File: src/rtl/pipeline_pkg.sv
`default_nettype none
// +-----------------------------------------------------------------------+
// | pipeline_pkg : shared encodings and the Execute->mem1 bundle type      |
// | Rev 1.0                                                                |
// +-----------------------------------------------------------------------+
package pipeline_pkg;

    localparam int DATA_W    = 32;
    localparam int REG_IDX_W = 5;

    typedef enum logic [1:0] {
        MEM_NONE  = 2'b00,
        MEM_READ  = 2'b01,
        MEM_WRITE = 2'b10
    } mem_rw_e;

    typedef enum logic {
        WB_SRC_ALU = 1'b0,
        WB_SRC_MEM = 1'b1
    } wb_src_e;

    localparam logic [2:0] LEN_BYTE   = 3'd0;
    localparam logic [2:0] LEN_HALF   = 3'd1;
    localparam logic [2:0] LEN_WORD   = 3'd2;
    localparam logic [2:0] LEN_BYTE_U = 3'd4;
    localparam logic [2:0] LEN_HALF_U = 3'd5;

    typedef struct packed {
        logic [DATA_W-1:0]    pc;
        logic [DATA_W-1:0]    result;
        logic [REG_IDX_W-1:0] rd_index;
        logic [2:0]           number_length;
        logic [1:0]           memory_rw;
        logic                 writeback_valid;
        logic                 writeback_src;
    } ex_bundle_t;

    // x0 is hardwired zero, so a write to it must never be forwarded.
    function automatic logic writes_real_reg(input ex_bundle_t b);
        return b.writeback_valid && (b.rd_index != '0);
    endfunction

endpackage
`default_nettype wire

File: src/rtl/ex_mem1_link_if.sv
`default_nettype none
// +-----------------------------------------------------------------------+
// | ex_mem1_link_if : valid/ready bundle channel between pipeline stages   |
// | Rev 1.0                                                                |
// +-----------------------------------------------------------------------+
interface ex_mem1_link_if;
    import pipeline_pkg::*;

    logic                 valid;
    logic                 ready;
    logic [DATA_W-1:0]    pc;
    logic [DATA_W-1:0]    result;
    logic [REG_IDX_W-1:0] rd_index;
    logic [2:0]           number_length;
    logic [1:0]           memory_rw;
    logic                 writeback_valid;
    logic                 writeback_src;

    modport master (
        output valid, pc, result, rd_index, number_length, memory_rw,
               writeback_valid, writeback_src,
        input  ready
    );

    modport slave (
        input  valid, pc, result, rd_index, number_length, memory_rw,
               writeback_valid, writeback_src,
        output ready
    );

endinterface
`default_nettype wire

File: src/rtl/ex_mem1_slot.sv
`default_nettype none
// +-----------------------------------------------------------------------+
// | ex_mem1_slot : one valid bit plus bundle payload, load beats clear     |
// | Rev 1.0                                                                |
// +-----------------------------------------------------------------------+
module ex_mem1_slot
    import pipeline_pkg::*;
(
    input  wire logic       clk,
    input  wire logic       rstn,
    input  wire logic       load,
    input  wire logic       clear,
    input  wire ex_bundle_t d,
    output logic            valid,
    output ex_bundle_t      q
);

    logic       valid_q, valid_d;
    ex_bundle_t data_q, data_d;

    always_comb begin
        valid_d = valid_q;
        data_d  = data_q;
        if (load) begin
            valid_d = 1'b1;
            data_d  = d;
        end else if (clear) begin
            valid_d = 1'b0;
        end
    end

    always_ff @(posedge clk or negedge rstn) begin
        if (!rstn) begin
            valid_q <= 1'b0;
            data_q  <= '0;
        end else begin
            valid_q <= valid_d;
            data_q  <= data_d;
        end
    end

    assign valid = valid_q;
    assign q     = data_q;

endmodule
`default_nettype wire

File: src/rtl/ex_mem1_link.sv
`default_nettype none
// +-----------------------------------------------------------------------+
// | ex_mem1_link : Execute->mem1 buffer with forwarding and flush.         |
// | EX_MEM1_SKID_EN adds a skid slot so ex.ready is registered.            |
// | Rev 1.0                                                                |
// +-----------------------------------------------------------------------+
module ex_mem1_link
    import pipeline_pkg::*;
(
    input  wire logic               clk,
    input  wire logic               rstn,
    input  wire logic               flush,
    ex_mem1_link_if.slave           ex,
    ex_mem1_link_if.master          m1,
    output logic [DATA_W-1:0]       mem1_out,
    output logic [REG_IDX_W-1:0]    mem1_rd_index,
    output logic                    mem1_rd_we,
    output logic                    mem1_load_pending
);

    ex_bundle_t ex_bundle;
    ex_bundle_t main_bundle;
    ex_bundle_t main_in;
    logic       main_valid;
    logic       main_load;
    logic       main_clear;
    logic       drain;
    logic       up;

    assign ex_bundle = '{pc:              ex.pc,
                         result:          ex.result,
                         rd_index:        ex.rd_index,
                         number_length:   ex.number_length,
                         memory_rw:       ex.memory_rw,
                         writeback_valid: ex.writeback_valid,
                         writeback_src:   ex.writeback_src};

    assign drain = main_valid & m1.ready;
    assign up    = ex.valid & ex.ready;

`ifdef EX_MEM1_SKID_EN
    ex_bundle_t skid_bundle;
    logic       skid_valid;
    logic       skid_load;
    logic       skid_clear;
    logic       main_from_skid;

    always_comb begin
        main_load      = 1'b0;
        main_clear     = 1'b0;
        main_from_skid = 1'b0;
        skid_load      = 1'b0;
        skid_clear     = 1'b0;
        if (flush) begin
            main_clear = 1'b1;
            skid_clear = 1'b1;
        end else if (drain && skid_valid) begin
            main_load      = 1'b1;
            main_from_skid = 1'b1;
            skid_clear     = 1'b1;
        end else if (!main_valid || drain) begin
            main_load  = up;
            main_clear = !up;
        end else begin
            skid_load = up;
        end
    end

    assign main_in  = main_from_skid ? skid_bundle : ex_bundle;
    // skid_valid is a flop, so ready never depends on m1.ready this cycle.
    assign ex.ready = !skid_valid;

    ex_mem1_slot u_skid (
        .clk   (clk),
        .rstn  (rstn),
        .load  (skid_load),
        .clear (skid_clear),
        .d     (ex_bundle),
        .valid (skid_valid),
        .q     (skid_bundle)
    );
`else
    always_comb begin
        main_load  = 1'b0;
        main_clear = 1'b0;
        if (flush) begin
            main_clear = 1'b1;
        end else if (!main_valid || drain) begin
            main_load  = up;
            main_clear = !up;
        end
    end

    assign main_in  = ex_bundle;
    assign ex.ready = !main_valid | m1.ready;
`endif

    ex_mem1_slot u_main (
        .clk   (clk),
        .rstn  (rstn),
        .load  (main_load),
        .clear (main_clear),
        .d     (main_in),
        .valid (main_valid),
        .q     (main_bundle)
    );

    assign m1.valid           = main_valid;
    assign m1.pc              = main_bundle.pc;
    assign m1.result          = main_bundle.result;
    assign m1.rd_index        = main_bundle.rd_index;
    assign m1.number_length   = main_bundle.number_length;
    assign m1.memory_rw       = main_bundle.memory_rw;
    assign m1.writeback_valid = main_bundle.writeback_valid;
    assign m1.writeback_src   = main_bundle.writeback_src;

    assign mem1_out          = main_bundle.result;
    assign mem1_rd_index     = main_bundle.rd_index;
    assign mem1_rd_we        = main_valid && writes_real_reg(main_bundle)
                               && (main_bundle.writeback_src == WB_SRC_ALU);
    assign mem1_load_pending = main_valid && writes_real_reg(main_bundle)
                               && (main_bundle.writeback_src == WB_SRC_MEM);

endmodule
`default_nettype wire

File: src/flat_wrapper.sv
// flat-port wrapper written by rule: the top's interface ports become plain ports
module ex_mem1_link_flat import pipeline_pkg::*;
  (clk, rstn, flush, mem1_out, mem1_rd_index, mem1_rd_we, mem1_load_pending, ex_valid, ex_pc, ex_result, ex_rd_index, ex_number_length, ex_memory_rw, ex_writeback_valid, ex_writeback_src, ex_ready, m1_valid, m1_pc, m1_result, m1_rd_index, m1_number_length, m1_memory_rw, m1_writeback_valid, m1_writeback_src, m1_ready);
  ex_mem1_link_if ex_i ();
  ex_mem1_link_if m1_i ();
  input  wire logic clk;
  input  wire logic rstn;
  input  wire logic flush;
  output logic [DATA_W-1:0] mem1_out;
  output logic [REG_IDX_W-1:0] mem1_rd_index;
  output logic mem1_rd_we;
  output logic mem1_load_pending;
  input wire logic [$bits(ex_i.valid)-1:0] ex_valid;
  input wire logic [$bits(ex_i.pc)-1:0] ex_pc;
  input wire logic [$bits(ex_i.result)-1:0] ex_result;
  input wire logic [$bits(ex_i.rd_index)-1:0] ex_rd_index;
  input wire logic [$bits(ex_i.number_length)-1:0] ex_number_length;
  input wire logic [$bits(ex_i.memory_rw)-1:0] ex_memory_rw;
  input wire logic [$bits(ex_i.writeback_valid)-1:0] ex_writeback_valid;
  input wire logic [$bits(ex_i.writeback_src)-1:0] ex_writeback_src;
  output wire logic [$bits(ex_i.ready)-1:0] ex_ready;
  output wire logic [$bits(m1_i.valid)-1:0] m1_valid;
  output wire logic [$bits(m1_i.pc)-1:0] m1_pc;
  output wire logic [$bits(m1_i.result)-1:0] m1_result;
  output wire logic [$bits(m1_i.rd_index)-1:0] m1_rd_index;
  output wire logic [$bits(m1_i.number_length)-1:0] m1_number_length;
  output wire logic [$bits(m1_i.memory_rw)-1:0] m1_memory_rw;
  output wire logic [$bits(m1_i.writeback_valid)-1:0] m1_writeback_valid;
  output wire logic [$bits(m1_i.writeback_src)-1:0] m1_writeback_src;
  input wire logic [$bits(m1_i.ready)-1:0] m1_ready;
  assign ex_i.valid = ex_valid;
  assign ex_i.pc = ex_pc;
  assign ex_i.result = ex_result;
  assign ex_i.rd_index = ex_rd_index;
  assign ex_i.number_length = ex_number_length;
  assign ex_i.memory_rw = ex_memory_rw;
  assign ex_i.writeback_valid = ex_writeback_valid;
  assign ex_i.writeback_src = ex_writeback_src;
  assign ex_ready = ex_i.ready;
  assign m1_valid = m1_i.valid;
  assign m1_pc = m1_i.pc;
  assign m1_result = m1_i.result;
  assign m1_rd_index = m1_i.rd_index;
  assign m1_number_length = m1_i.number_length;
  assign m1_memory_rw = m1_i.memory_rw;
  assign m1_writeback_valid = m1_i.writeback_valid;
  assign m1_writeback_src = m1_i.writeback_src;
  assign m1_i.ready = m1_ready;
  ex_mem1_link u_core (.clk(clk), .rstn(rstn), .flush(flush), .ex(ex_i), .m1(m1_i), .mem1_out(mem1_out), .mem1_rd_index(mem1_rd_index), .mem1_rd_we(mem1_rd_we), .mem1_load_pending(mem1_load_pending));
endmodule
File: config.mk
export PLATFORM = asap7
export DESIGN_NAME = ex_mem1_link_flat
export DESIGN_NICKNAME = d
export VERILOG_FILES = /design/src/rtl/pipeline_pkg.sv /design/src/rtl/ex_mem1_link_if.sv /design/src/rtl/ex_mem1_slot.sv /design/src/rtl/ex_mem1_link.sv /design/src/flat_wrapper.sv
export SDC_FILE = /design/constraint.sdc
export NUM_CORES = 1
export LEC_CHECK = 0
export BUFFER_PORTS_ARGS = -buffer_cell BUFx2_ASAP7_75t_R
export CAP_MARGIN = 25
export CORE_UTILIZATION = 30
export CORNER = BC
export DETAILED_ROUTE_END_ITERATION = 8
export SLEW_MARGIN = 20
export SYNTH_ARGS = -nofsm -noshare
export SYNTH_HDL_FRONTEND = slang
export SYNTH_SLANG_ARGS = --single-unit
File: constraint.sdc
# times in ps, capacitances in fF
create_clock -name clk -period 370 [get_ports clk]
set_input_delay 92.5 -clock clk [delete_from_list [all_inputs] [get_ports clk]]
set_output_delay 92.5 -clock clk [all_outputs]
set_load 5 [all_outputs]
# == Yosys cells after proc, flatten, opt, wreduce, memory -nomap -nowiden ==
# Index checks and enable logic that the tools add are counted.
# word_totals
ff_bits,77
input_bits,81
word_cells,27
# op_classes
mux,6
bitwise_logic,4
n_reduce_logical,9
# op_table
cell,count
2-to-1 mux 1 bit,6
nonzero test 5 bit,1
logical AND 1 bit,4
AND 1 bit,2
logical NOT 1 bit,2
nonzero test 2 bit,1
logical OR 1 bit,1
NOT 1 bit,1
OR 1 bit,1

# == Longest topological paths before layout ==
# Gate-level depths: netlist (run 1).
# logic_depth
depth_word,8
mapped_depth,6

# == Hierarchy ==
# Synthesis (run 1) repeated with hierarchy kept, for this count alone.
# unflattened
hier_cells,372
area_unflattened_um2,51.234
# by_module_without_submodules
module,instances,cells_each,area_each_um2
ex_mem1_slot,1,325,47.691
ex_mem1_link,1,47,3.543

# == Worst setup path before layout (run 1) ==
# No wires, ideal clock.
# synth_path
kind,input to output
from,in m1_ready
to,out ex_ready
t_arrival_ps,154.4
required_time_ps,277.5
path_slack_ps,123.2
path_stages,4
n_path_buf,3
path_cell_list,OR2x2 -> BUFx6f -> BUFx6f -> BUFx6f
# synth_between
elab_chain_len,1
# synth_rtl
element,line,text
"start, declared",flat_wrapper.sv:30,input wire logic [$bits(m1_i.ready)-1:0] m1_ready;
OR 1 bit,ex_mem1_link.sv:95,assign ex.ready = !main_valid | m1.ready;
"end, declared",flat_wrapper.sv:21,output wire logic [$bits(ex_i.ready)-1:0] ex_ready;
# No other way between the ends.

# == Worst setup path after layout (run 1) ==
# layout_path
from,reg u_core.u_main.data_q (netlist bit u_core.u_main.q[9])
to,out mem1_load_pending
# layout_between
elab_chain_len,4
# layout_rtl
element,line,text
"start, declared",ex_mem1_slot.sv:19,"ex_bundle_t data_q, data_d;"
"start signal, assigned",ex_mem1_slot.sv:38,data_q <= data_d;
nonzero test 5 bit,pipeline_pkg.sv:40,return b.writeback_valid && (b.rd_index != '0);
logical AND 1 bit,pipeline_pkg.sv:40,
logical AND 1 bit,ex_mem1_link.sv:121,assign mem1_load_pending = main_valid && writes_real_reg(main_bundle)
logical AND 1 bit,ex_mem1_link.sv:122,&& (main_bundle.writeback_src == WB_SRC_MEM);
"end, declared",flat_wrapper.sv:12,output logic mem1_load_pending;
# No other way between the ends.

==> summary.md, run 1 <==
| Metric | Value |
|---|---|
| Cell Count, Final, Fillers Out | 708 |
| Final HPWL from detailed placement | 986 um |
| Largest area contributor in the netlist | DFFASRHQNx1 |
| Count of pins over their slew limit | 0 |
| RSZ-0062 raised after global routing | false |
| Die width | 15.5 um |
| H-tree levels | 3 |
| Tcrit/Tclk final | 71.7% |
| Crit-path cells | AND5x1 -> OR3x1 -> NOR2x1 -> BUFx2 |
| Gate power share | 40.6% |
| Top cell type's share of synthesized area | 53.8% |
| Tot GR Track Use | 6.96% |
| Reg clk slew, reported paths | 18 ps |
| Total die area | 239 um2 |
| Delay-heaviest family, CP | simple AND/OR/NAND/NOR gates |
| Largest cells by area after synthesis | DFFASRHQNx1, AND4x1, BUFx2 |
| Fin util | 40.3% |
| Drt first pass iters | 3 |
| Mapped Cells | 386 |
| Crit path depth | 4 |
| Worst clock skew | 2.33 ps |
| Top FF cell, synth | DFFASRHQNx1 |
| Share of cells above drive strength 1 | 42.8% |
| Leakage | 30.6 nW |
| Slew headroom | 31.5% |
| Fin crit period | 265 ps |
| Switch share | 39.6% |
| Routed vias | 4371 |
| Antenna-violating nets left | 0 |
| Sw Pwr | 0.000353 W |
| Crit path largest cell delay | 45 ps |
| Cell depth of the worst hold path | 2 |
| Post-synthesis sequential area ratio | 53.8% |
| Syn avg cell area | 0.141 um2 |
| Max_cap viols | 0 |
| DR vias/cell | 6.17 |
| Cell total after placement | 693 |
| Clk Latency, worst-skew pair | 46 ps |
| Vias in the first global route | 4151 |
| Required time worst endpoint | 278 ps |
| TritonCTS Buffers | 9 |
| Area Overhead vs Synth | 31.4% |
| CORE AREA | 177 um2 |
| Hold WC Path Type | flip-flop to flip-flop |
| Initial Utilization | 30.6% |
| PwrDens | 12500 mW/mm2 |
| CTS tree | done |
| Crit start category | flip-flop |
| R2R cell count | 4 |
| RD Place Congestion | 0.549 |
| Row cnt | 49 |
| Post-CTS sizing | 0 |
| Unique masters post-synth | 16 |
| Post-synth ARST share | 100% |
| Nets | 687 |
| First-pass GRT wire length | 2.15 mm |
| Worst path slowest cell | DFFASRHQNx1 |
| Crit path kind | flip-flop to output port |
| Mapped cell area | 54.3 um2 |
| Hold-fix buffers at CTS | 0 |
| Clock share of power | 23.0% |
| Post-synth top cells | INVx1, DFFASRHQNx1, AND4x1, BUFx2, AO21x2 |
| Worst path buffer plus inverter count | 1 |
| CP max FO | 2 |
| CP endpoint kind | output port |
| Int Power | 0.000539 W |
| Min Hold Slack | 48.3 ps |
| Synth Register Bits | 77 |
| I/O Buffers | 197 |
| WL/cell | 1.94 um |
| Root buffer cell | BUFx4 |
| Max IR drop VDD | 0.00260 V |
| Worst slew pin tran | 219 ps |
| Global route overflow | 0 |
| Die height | 15.5 um |
| Final wirelength | 1.37 mm |
| Outcome | completed |
| Place WS | 108 ps |
| Setup violators final | 0 |
| Post-route setup slack | 105 ps |
| Flop pwr share | 36.5% |
| # diodes | 0 |
| Pin count of the biggest net entering global routing | 78 |
| Ys Warns | 1 |
| IO Pins | 198 |
| Drt first-iter violations | 132 |
| Most common cell in the synthesized netlist | INVx1 |
| Final Hold Fails | 0 |
| Remaining DRCs | 0 |
| TNS Setup | 0 ps |
| Worst Path Arrival | 173 ps |
| CTS Buffer Depth | 2 |
| CTS sink cnt | 77 |
| Post-CTS setup buffer count | 0 |
| Fmax | 3.77 GHz |
[layout by cell type, fill, tap and decap left out, types with 2 or more instances in the layout]
cell type	count
AO21x1	36
BUFx3	5
BUFx4	9
NOR2x1	2
BUFx2	198
TIEHIx1	77
DFFASRHQNx1	77
AO21x2	40
AND4x1	76
INVx3	2
INVx1	78
[per-layer routing]
metal | share of wire (%) | GRT usage [%] | routed length [um]
M5 | 8.0 | 4.03 | 109
M6 | 0 | 0 | 0
M3 | 42 | 11.7 | 578
M7 | 0 | 0 | 0
M4 | 9.9 | 2.76 | 136
M2 | 40 | 16.2 | 546
[state kept, by name, indices dropped and copies added (netlist names)]
register,count
u_core.u_main.q,76
u_core.u_main.valid,1
[power groups by stage]
stage / registers (W) / clock network (W) / logic (W)
global route: 0.000327 / 0.000218 / 0.000376
detailed placement: 0.000332 / 0 / 0.000363
finish: 0.000325 / 0.000205 / 0.000362
CTS: 0.000326 / 0.000209 / 0.000364
floorplan: 0.000330 / 0 / 0.000272
global placement: 0.000332 / 0 / 0.000362
[through the flow]
step	area, um2	total power, W
2_1_floorplan	57.6	0.000602
3_3_place_gp	69.7	0.000694
3_5_place_dp	69.7	0.000696
4_1_cts	71.3	0.000899
5_1_grt	71.3	0.000921
6_report	71.3	0.000892
[final timing paths]
path	startpoint	endpoint	slack (ps)
setup / recovery	u_core.u_main.q[9]	mem1_load_pending	105
hold / removal	u_core.u_main.q[6]	u_core.u_main.q[6]	48
setup reg to reg	u_core.u_main.valid	u_core.u_main.q[34]	151
hold reg to reg	u_core.u_main.q[6]	u_core.u_main.q[6]	48
max in group asynchronous	rstn	u_core.u_main.q[62]	222
min in group asynchronous	rstn	u_core.u_main.q[19]	62
[kinds of logic (layout without fill, tap and decap cells)]
logic type | Yosys count | count (layout) | share of synthesized area, %
AND/OR/NAND/NOR | 82 | 82 | 15.7
buffers and inverters | 149 | 297 | 16.9
other | 1 | 77 | 0.0806
AO/OA/AOI/OAI | 77 | 77 | 13.5
flip-flops | 77 | 77 | 53.8
[final cells by class]
| cell class | count | area (um2) |
|---|---|---|
| fill | 919 | 106 |
| sequential | 77 | 29.2 |
| multi-input combinational | 159 | 15.9 |
| timing repair buffer | 203 | 14.9 |
| inverter | 79 | 3.47 |
| tie | 77 | 3.37 |
| tap | 98 | 2.86 |
| clock buffer | 12 | 1.40 |
| clock inverter | 3 | 0.233 |
[worst reg2reg max path, delay by kind of cell, from the launching register on]
| family | cells | stage delay [ps] |
|---|---|---|
| and+or+nand+nor | 2 | 41 |
| DFF | 1 | 50 |
| AOI/OAI and AO/OA | 1 | 60 |
| buffers and inverters | 1 | 55 |
Note: power is estimated with default switching activity, not from simulation.
==> run 2: changes to the inputs <==
==> constraint.sdc (replaced) <==
# times in ps, capacitances in fF
create_clock -name clk -period 240 [get_ports clk]
set_input_delay 60 -clock clk [delete_from_list [all_inputs] [get_ports clk]]
set_output_delay 60 -clock clk [all_outputs]
set_load 5 [all_outputs]
==> summary.md, run 2 (same netlist as run 1, synthesis figures left out) <==
| Metric | Value |
|---|---|
| R2R cell count | 4 |
| Worst clock skew | 1.57 ps |
| Post-CTS sizing | 0 |
| Global route overflow | 0 |
| Initial Utilization | 30.6% |
| Hold path start | flush |
| Clk Latency, worst-skew pair | 46 ps |
| Worst path buffer plus inverter count | 1 |
| Reg2Reg Setup Slack | 25 ps |
| Crit-path cells | AND5x1 -> OR3x1 -> NOR2x1 -> BUFx2 |
| Total die area | 239 um2 |
| DR vias/cell | 6.24 |
| Hold-fix buffers at CTS | 0 |
| # diodes | 0 |
| Root buffer cell | BUFx4 |
| Worst slew pin tran | 160 ps |
| Crit path kind | flip-flop to output port |
| Final wirelength | 1.38 mm |
| Pwr Total | 0.00138 W |
| Tot GR Track Use | 6.99% |
| CTS sink cnt | 77 |
| WL/cell | 1.94 um |
| CP endpoint kind | output port |
| Worst Path Arrival | 172 ps |
| Crit start category | flip-flop |
| Gate power share | 40.6% |
| Cell total after placement | 696 |
| Worst reg2reg path endpoint | u_core.u_main.q[49] |
| Worst path slowest cell | DFFASRHQNx1 |
| TritonCTS Buffers | 9 |
| IO Pins | 198 |
| Final HPWL from detailed placement | 1.02 mm |
| Cell Count, Final, Fillers Out | 712 |
| Sw Pwr | 0.000547 W |
| Clock share of power | 23.2% |
| Remaining DRCs | 0 |
| Max_cap viols | 0 |
| Crit path launch | u_core.u_main.q[10] |
| Switch share | 39.5% |
| Routed vias | 4445 |
| Critical Path End | mem1_rd_we |
| PwrDens | 19200 mW/mm2 |
| Die height | 15.5 um |
| Area Overhead vs Synth | 32.4% |
| CTS tree | done |
| Hold WC Path Type | primary input to flip-flop |
| TNS Setup | 0 ps |
| CORE AREA | 177 um2 |
| CP max FO | 2 |
| Place WS | 42.7 ps |
| First-pass GRT wire length | 2.15 mm |
| Slew headroom | 49.9% |
| Flop pwr share | 36.2% |
| Leakage | 31.1 nW |
| Die width | 15.5 um |
| Post-CTS setup buffer count | 0 |
| I/O Buffers | 197 |
| H-tree levels | 3 |
| Post-route setup slack | 8.32 ps |
| Commonest non-fill, non-tap cell in the layout | BUFx2 |
| Count of pins over their slew limit | 0 |
| Crit path depth | 4 |
| Antenna-violating nets left | 0 |
| Crit path largest cell delay | 45 ps |
| Reg clk slew, reported paths | 18 ps |
| Outcome | completed |
| RSZ-0062 raised after global routing | false |
| Required time worst endpoint | 180 ps |
| Nets | 690 |
| Tcrit/Tclk final | 96.5% |
| Final Hold Fails | 0 |
| Drt first-iter violations | 124 |
| Largest register FFs | 76 |
| Row cnt | 49 |
| Pin count of the biggest net entering global routing | 77 |
| Crit Reg-Reg Startpoint | u_core.u_main.valid |
| Share of cells above drive strength 1 | 43.2% |
| Max IR drop VDD | 0.00379 V |
| Fmax | 4.32 GHz |
| Vias in the first global route | 4167 |
| Fin crit period | 232 ps |
| RD Place Congestion | 0.551 |
| CTS Buffer Depth | 2 |
| Drt first pass iters | 2 |
| Int Power | 0.000836 W |
| Fin util | 40.6% |
| Delay-heaviest family, CP | simple AND/OR/NAND/NOR gates |
| Setup violators final | 0 |
| Most frequent cells in the layout | BUFx2, INVx1, DFFASRHQNx1, TIEHIx1, AND4x1 |
[run 2: cell types whose count changed in the layout (fill, tap and decap cells not counted), sizes merged]
cell  previous run  this run
BUF            215       219
[run 2: layer usage]
metal | up-vias | GRT usage, % | routed length [um]
M6 | 0 | 0 | 0
M3 | 366 | 11.4 | 566
M2 | 2358 | 16.7 | 561
M4 | 108 | 2.62 | 144
M7 | - | 0 | 0
M1 | 1613 | - | -
M5 | 0 | 4.05 | 108
[run 2: worst min-delay path by stage]
stage | to | depth (start not counted)
after floorplan | u_core.u_main.q[0] | 0
after global placement | u_core.u_main.q[3] | 2
after detailed placement | u_core.u_main.q[6] | 2
after CTS | u_core.u_main.valid | 2
after global routing | u_core.u_main.valid | 2
final | u_core.u_main.valid | 2
[run 2: worst reg2reg max path: stages (launching register included)]
cell and delay [ps]:
DFFASRHQNx1 51, OR2x2 27, NAND3x2 16, BUFx6f 27, AO21x2 81
[run 2: power groups by stage]
stage	Combinational (W)	Clock, W	Sequential, W
2_1_floorplan	0.000419	0	0.000509
3_3_place_gp	0.000561	0	0.000511
3_5_place_dp	0.000562	0	0.000512
4_1_cts	0.000564	0.000328	0.000501
5_1_grt	0.000582	0.000339	0.000504
6_report	0.000561	0.000321	0.000501
[run 2: final cells by class]
| type | count | area [um2] |
|---|---|---|
| Clock inverter | 3 | 0.219 |
| Multi-Input combinational cell | 159 | 15.9 |
| Timing Repair Buffer | 206 | 15.4 |
| Clock buffer | 13 | 1.47 |
| Inverter | 79 | 3.47 |
| Fill cell | 909 | 105 |
| Sequential cell | 77 | 29.2 |
| Tie cell | 77 | 3.37 |
| Tap cell | 98 | 2.86 |
[run 2: stage by stage]
step                hold slack [ps]  cell area, um2
global route                   16.6            71.9
detailed placement             48.0            70.2
global placement               48.1            70.2
floorplan                      43.1            57.6
CTS                            17.4            71.9
finish                         20.5            71.9
